<file path="config.mk">
export PLATFORM = ihp-sg13g2
export DESIGN_NAME = heartbeat_gen
export DESIGN_NICKNAME = d
export VERILOG_FILES = /design/src/rtl/heartbeat_gen_pkg.sv /design/src/rtl/heartbeat_gen_tick_prescaler.sv /design/src/rtl/heartbeat_gen.sv
export SDC_FILE = /design/constraint.sdc
export NUM_CORES = 1
export LEC_CHECK = 0
export BUFFER_PORTS_ARGS = -buffer_cell sg13g2_buf_2
export CORE_ASPECT_RATIO = 0.5
export CORE_UTILIZATION = 40
export CTS_CLUSTER_SIZE = 4
export DETAILED_ROUTE_END_ITERATION = 16
export PLACE_DENSITY_LB_ADDON = 0.12
export SYNTH_ARGS = -nofsm -noshare
export SYNTH_HDL_FRONTEND = slang
export SYNTH_HIERARCHICAL = 1
export SYNTH_SLANG_ARGS = --single-unit
</file>
<file path="constraint.sdc">
create_clock -name i_clk -period 3.2 [get_ports i_clk]
set_input_delay 0.96 -clock i_clk [delete_from_list [all_inputs] [get_ports i_clk]]
set_output_delay 0.96 -clock i_clk [all_outputs]
set_load 0.05 [all_outputs]
</file>
<file path="src/rtl/heartbeat_gen_pkg.sv">
// Shared definitions for heartbeat_gen: FSM state encoding, prescaler divide ratio
// and the counter width helper.
package heartbeat_gen_pkg;

    typedef enum logic [2:0] {
        ST_IDLE    = 3'd0,
        ST_ARM     = 3'd1,
        ST_WAIT    = 3'd2,
        ST_PULSE   = 3'd3,
        ST_RECOVER = 3'd4,
        ST_FAULT   = 3'd5
    } hb_state_e;

    localparam int BEAT_W = 16;
    localparam int MISS_W = 4;

    function automatic int calc_div(input int clk_hz, input int tick_hz);
        return clk_hz / tick_hz;
    endfunction

    // Bits needed to hold values 0..max_val, never less than one.
    function automatic int cnt_width(input int max_val);
        return (max_val < 2) ? 1 : $clog2(max_val + 1);
    endfunction

endpackage

</file>
<file path="src/rtl/heartbeat_gen_tick_prescaler.sv">
// Free-running divide-by-DIV prescaler for heartbeat_gen; emits a one-cycle tick
// on the last count of each period while run is high.
module hb_tick_prescaler
    import heartbeat_gen_pkg::*;
#(
    parameter int DIV = 10
) (
    input  logic clk,
    input  logic rst_n,
    input  logic run,
    input  logic clear,
    output logic tick
);

    localparam int CW = cnt_width(DIV - 1);
    localparam logic [CW-1:0] LAST = CW'(DIV - 1);

    logic [CW-1:0] cnt_q, cnt_d;

    always_comb begin
        // NOTE: every combinational output gets a default first so no path leaves it unassigned (no latch).
        cnt_d = cnt_q;
        if (clear) begin
            cnt_d = '0;
        end else if (run) begin
            cnt_d = (cnt_q == LAST) ? '0 : cnt_q + CW'(1);
        end
    end

    always_ff @(posedge clk or negedge rst_n) begin
        // NOTE: state registers use non-blocking assignment so every flop samples pre-edge values.
        if (!rst_n) cnt_q <= '0;
        else        cnt_q <= cnt_d;
    end

    assign tick = run && (cnt_q == LAST);

endmodule

</file>
<file path="src/rtl/heartbeat_gen.sv">
// Periodic heartbeat source with watchdog enable, timeout retry and sticky fault.
// Define HEARTBEAT_STATS_EN to expose beat/miss counters on o_beat_count/o_miss_count.
module heartbeat_gen
    import heartbeat_gen_pkg::*;
#(
    parameter int CLK_FREQ_HZ = 100_000_000,
    parameter int TICK_HZ     = 1500,
    parameter int PERIOD_W    = 12,
    parameter int PULSE_TICKS = 2,
    parameter int MAX_RETRY   = 3
) (
    input  logic                i_clk,
    input  logic                i_rst_n,
    input  logic                i_en,
    input  logic [PERIOD_W-1:0] i_period,
    input  logic                i_timeout_evt,
    output logic                o_heartbeat,
    output logic                o_timer_en,
    output logic                o_busy,
    output logic                o_fault,
    output logic [BEAT_W-1:0]   o_beat_count,
    output logic [MISS_W-1:0]   o_miss_count
);

    localparam int DIV     = calc_div(CLK_FREQ_HZ, TICK_HZ);
    localparam int PULSE_W = cnt_width(PULSE_TICKS);

    hb_state_e           state_q, state_d;
    logic [PERIOD_W-1:0] period_q, period_d;
    logic [PULSE_W-1:0]  pulse_q, pulse_d;
    logic [MISS_W-1:0]   miss_q, miss_d;
    logic                heartbeat_q, timer_en_q, busy_q, fault_q;

    logic                tick;
    logic                enter_recover;
    logic [PERIOD_W-1:0] eff_period;
    logic [MISS_W-1:0]   miss_inc;

    assign eff_period    = (i_period == '0) ? PERIOD_W'(1) : i_period;
    assign miss_inc      = (miss_q == '1) ? miss_q : miss_q + MISS_W'(1);
    assign enter_recover = i_en && i_timeout_evt &&
                           (state_q == ST_WAIT || state_q == ST_PULSE);

    // Restarting the prescaler on RECOVER entry makes the recovery gap exactly one tick.
    hb_tick_prescaler #(.DIV(DIV)) u_prescaler (
        .clk   (i_clk),
        .rst_n (i_rst_n),
        .run   (state_q != ST_IDLE),
        .clear (state_q == ST_IDLE || state_q == ST_ARM || enter_recover),
        .tick  (tick)
    );

    always_comb begin
        state_d  = state_q;
        period_d = period_q;
        pulse_d  = pulse_q;
        miss_d   = miss_q;
        if (!i_en) begin
            state_d = ST_IDLE;
            miss_d  = '0;
        end else begin
            case (state_q)
                ST_IDLE: state_d = ST_ARM;
                ST_ARM: begin
                    state_d  = ST_WAIT;
                    period_d = eff_period;
                end
                ST_WAIT: begin
                    if (i_timeout_evt) begin
                        state_d = ST_RECOVER;
                        miss_d  = miss_inc;
                    end else if (tick) begin
                        if (period_q == PERIOD_W'(1)) begin
                            state_d = ST_PULSE;
                            pulse_d = PULSE_W'(PULSE_TICKS);
                        end else begin
                            period_d = period_q - PERIOD_W'(1);
                        end
                    end
                end
                ST_PULSE: begin
                    if (i_timeout_evt) begin
                        state_d = ST_RECOVER;
                        miss_d  = miss_inc;
                    end else if (tick) begin
                        if (pulse_q == PULSE_W'(1)) begin
                            state_d  = ST_WAIT;
                            miss_d   = '0;
                            period_d = eff_period;
                        end else begin
                            pulse_d = pulse_q - PULSE_W'(1);
                        end
                    end
                end
                ST_RECOVER: begin
                    if (tick) state_d = (int'(miss_q) < MAX_RETRY) ? ST_ARM : ST_FAULT;
                end
                ST_FAULT: state_d = ST_FAULT;
                default:  state_d = ST_IDLE;
            endcase
        end
    end

    always_ff @(posedge i_clk or negedge i_rst_n) begin
        if (!i_rst_n) begin
            state_q     <= ST_IDLE;
            period_q    <= '0;
            pulse_q     <= '0;
            miss_q      <= '0;
            heartbeat_q <= 1'b0;
            timer_en_q  <= 1'b0;
            busy_q      <= 1'b0;
            fault_q     <= 1'b0;
        end else begin
            state_q     <= state_d;
            period_q    <= period_d;
            pulse_q     <= pulse_d;
            miss_q      <= miss_d;
            // Outputs follow the state being entered so they line up with it cycle for cycle.
            heartbeat_q <= (state_d == ST_PULSE);
            timer_en_q  <= (state_d == ST_WAIT || state_d == ST_PULSE);
            busy_q      <= (state_d != ST_IDLE);
            fault_q     <= (state_d == ST_FAULT);
        end
    end

    assign o_heartbeat = heartbeat_q;
    assign o_timer_en  = timer_en_q;
    assign o_busy      = busy_q;
    assign o_fault     = fault_q;

`ifdef HEARTBEAT_STATS_EN
    logic [BEAT_W-1:0] beat_q;
    logic              beat_done;

    assign beat_done = i_en && (state_q == ST_PULSE) && !i_timeout_evt && tick &&
                       (pulse_q == PULSE_W'(1));

    always_ff @(posedge i_clk or negedge i_rst_n) begin
        if (!i_rst_n)       beat_q <= '0;
        else if (beat_done) beat_q <= beat_q + BEAT_W'(1);
    end

    assign o_beat_count = beat_q;
    assign o_miss_count = miss_q;
`else
    assign o_beat_count = '0;
    assign o_miss_count = '0;
`endif

endmodule

</file>
==> results <==
- The number of antenna violations at the first check in global routing is 0.
- Setup repair after global routing left no endpoint under its margin.
- The clock edge transition at the registers on the reported setup and hold paths is ~0.03 ns.
- The post-layout total power is roughly 1400 µW.
- The stage delay of the slowest cell on the critical path is ~0.25 ns.
- Clock skew on the completed layout was measured at 0.00351 ns.
- The final number of max-transition violations is 0.
- The count of nets left with antenna violations once routing finished came out at 0.
- The global router's overall resource usage is 0.0565.
- The final sum of negative setup slack is 0 ns.
- The number of global-route vias before repair is around 2,200.
- The pre-antenna-repair detailed-routing pass consisted of 4 iterations.
- The number of max-fanout violations in the final report came to 0.
- The width of the chip is 184 µm.
- The transition time at the pin with the least slew margin is 0.539 ns.
- The final wirelength is between 8000 and 9000 µm.
- The number of library cell types mapped by synthesis is 32.
- Walking the worst path, the cells encountered are nand2b_1 -> nor4_1 -> and4_1 -> and2_1 -> nand3b_1 -> a221oi_1 -> o21ai_1 -> buf_1 -> buf_1 -> a21oi_1 -> mux2_1.
- In this run, the number of DRC markers left after iteration 0 of detailed routing was between 150 and 200.
- The wire length of the first global-routing pass is roughly 13,000 µm.
- The worst setup path is launched from a flip-flop.
- The deepest level of the CTS H-tree is 3.
- The deepest clock path buffer count is 2.
- The port buffer count is 19.
- The number of clock sinks is between 40 and 50.
- From synthesis to final layout, the design area changed by 8.66%.
- Once detailed placement completed, the half-perimeter wirelength came to about 6300 µm.
- The library cell appearing most often on the critical path is sg13g2_buf_1.
- Setup violations remaining at the end of the flow were counted as 0.
- STA classifies the critical path endpoint as a flip-flop.
- The number of vias after detailed routing is roughly 2,100.
- Buffers inserted to repair hold after CTS numbered 0.
- The number of storage elements in the synthesis netlist is just over 40.
- The power density over cell area is 297 nW/µm².
- The slowest stage of the critical path is the sg13g2_and4_1 cell.
- Counting tap cells, the placed design contains a total of about 320 instances.
- In this run the mean area of a mapped cell was between 10 and 15 µm².
- Synthesis produced between 200 and 300 cells.
- In this run the post-CTS setup repair buffer count came out at 0.
- After detailed routing, the number of vias per cell comes to ~6.3.
- The repair_antennas step left the layout with diodes totalling 0.
- The min-delay analysis places its worst path in the category reg -> reg.
- At the end of routability-driven placement, the weighted congestion stood at just under 0.6.
- The critical path data required time is roughly 3.3 ns.
- The count of nets after finishing is around 350.
- The worst-case hold slack is between 0.3 and 0.4 ns.
- The detailed-route DRC error count is 0.
- The latest clock arrival within the worst-skew pair is 0.17 ns.
- The top achievable clock speed is ~470 MHz.
- The fraction of layout instances using a drive strength above 1 is 0.0950.
- The number of clock buffers inserted by TritonCTS is 9.
- The synthesized area is 4460 µm².
- From bottom edge to top edge, the die measures between 100 and 150 µm.
- The total number of placement rows is 19.
- The die covers about 20,000 µm².
- For this configuration, the core starts out at a cell density of 0.418.
- The post-detailed-route wirelength per cell is 23.7 µm.
- By startpoint and endpoint, the worst setup path is classified as reg -> reg.
- Max-cap violations in this run came to 0.
- 40 I/O pins were placed.
- The highest fanout seen on the critical path is 7.
- Summed over all cells, the static leakage comes to around 0.38 µW.
- VDD sags by at most 0.00253 V.
- The pin count of the biggest net entering global routing is 9.
- After the flow finishes, the layout carries non-filler instances totaling ~340.
- The total core area is roughly 11,000 µm².
- The part of the cycle the worst path needs is 0.666.
- Post-CTS repair changed the size of 0 cells.
- The number of tapcells is 0.
- The library cell used as clock root buffer is sg13g2_buf_8.
- The post-synthesis sequential area ratio is 0.450.
- The final hold violation count is 0.
- Data on the critical path arrives at its endpoint at between 2 and 2.5 ns.
- The residual overflow from global routing is 0.
- The final critical path time including I/O delays and setup is ~2.1 ns.
- The yosys synthesis warning count is 4.
- The flow ran to the end, and the final reports show no timing, DRC or antenna violations.
- The worst slew slack as a fraction of its limit is 0.785.
- TritonCTS built the clock tree.
-- synth_stat cells, drive strengths merged --
cell type,instances,share of area
dfrbpq,41,0.45
buf,30,0.063
o21ai,29,0.059
nor2,28,0.046
a21oi,25,0.052
inv,19,0.023
nand2,12,0.020
nor4,12,0.037
nand3,11,0.022
nand4,11,0.027
and2,10,0.020
nand2b,10,0.020
nor3,10,0.020
a22oi,8,0.019
nor2b,8,0.016
xnor2,7,0.023
xor2,7,0.023
a21o,4,0.011
a221oi,4,0.013
and4,4,0.013
and3,2,0.0057
nand3b,2,0.0057
mux2,1,0.0041
or2,1,0.0020
or3,1,0.0028
tielo,1,0.0016
-- routing by layer --
| metal | vias up | GRT usage | wire length [µm] |
|---|---|---|---|
| Metal1 | 1112 | - | - |
| Metal2 | 966 | 0.141 | 4250 |
| Metal3 | 51 | 0.0902 | 3580 |
| Metal4 | 0 | 0 | 166 |
| Metal5 | - | 0 | 0 |
-- flip-flops by register name, indices dropped and copies added, names as in the netlist --
signal and cells:
state_q 2, period_q 12, pulse_q 2, miss_q 4, o_fault 1, o_timer_en 1, o_heartbeat 1, o_busy 1
u_prescaler/cnt_q 17
-- cell type report --
type / instances / area, µm²
sequential: 41 / 2010
fill: 658 / 5840
clock buffer: 9 / 212
clock inverter: 7 / 38.1
multi-input combinational: 207 / 2060
inverter: 19 / 103
tie: 20 / 145
timing repair buffer: 34 / 281
-- worst paths after layout --
path	startpoint	endpoint	slack [ns]	depth (start not counted)
setup reg to reg	u_prescaler/cnt_q[0]	period_q[0]	1.07	11
min in group asynchronous	i_rst_n	period_q[10]	1.03	1
hold / removal	period_q[10]	period_q[10]	0.30	2
max in group asynchronous	i_rst_n	u_prescaler/cnt_q[4]	1.62	3
hold reg to reg	period_q[10]	period_q[10]	0.30	2
setup / recovery	u_prescaler/cnt_q[0]	period_q[0]	1.07	11
-- cell families after synthesis --
group	Yosys count	synth area share
simple gates	122	0.257
buf+inv	49	0.0866
compound gates	70	0.155
flops	41	0.450
mux	1	0.00407
xor+xnor	14	0.0455
other cells	1	0.00163
-- critical path, delay by kind of cell, from the launching register on --
| kind | cells | cell delay (ns) |
|---|---|---|
| buffers and inverters | 2 | 0.34 |
| muxes | 1 | 0.11 |
| and+or+nand+nor | 5 | 0.85 |
| AOI/OAI and AO/OA | 3 | 0.48 |
| DFF | 1 | 0.24 |
-- where the power goes --
group          switching (µW)  total, µW  internal, µW
sequential               55.8        861           805
combinational             156        230          73.8
clock                     138        351           213
total                     350       1440          1090
-- per-stage QoR --
stage	instance area [µm²]	worst slack, ns	utilization
2_1_floorplan	4600	1.35	-
3_3_place_gp	4600	1.04	0.430
3_5_place_dp	4600	0.987	0.430
4_1_cts	4850	1.09	0.454
5_1_grt	4850	0.860	0.454
6_report	4850	1.07	0.454
-- placed cells by master (no fill, tap or decap), types with 7 or more instances in the layout --
cell,instances
sg13g2_o21ai_1,29
sg13g2_a22oi_1,8
sg13g2_nand4_1,11
sg13g2_nor2b_1,8
sg13g2_nor4_1,9
sg13g2_nor2_1,28
sg13g2_nand3_1,11
sg13g2_a21oi_1,24
sg13g2_nand2b_1,10
sg13g2_buf_1,15
sg13g2_nor3_1,10
sg13g2_buf_8,9
sg13g2_xor2_1,7
sg13g2_nand2_1,12
sg13g2_dfrbpq_1,41
sg13g2_and2_1,10
sg13g2_tielo,20
sg13g2_xnor2_1,7
sg13g2_inv_1,26
sg13g2_buf_2,19
(Power assumes the default switching activity.)
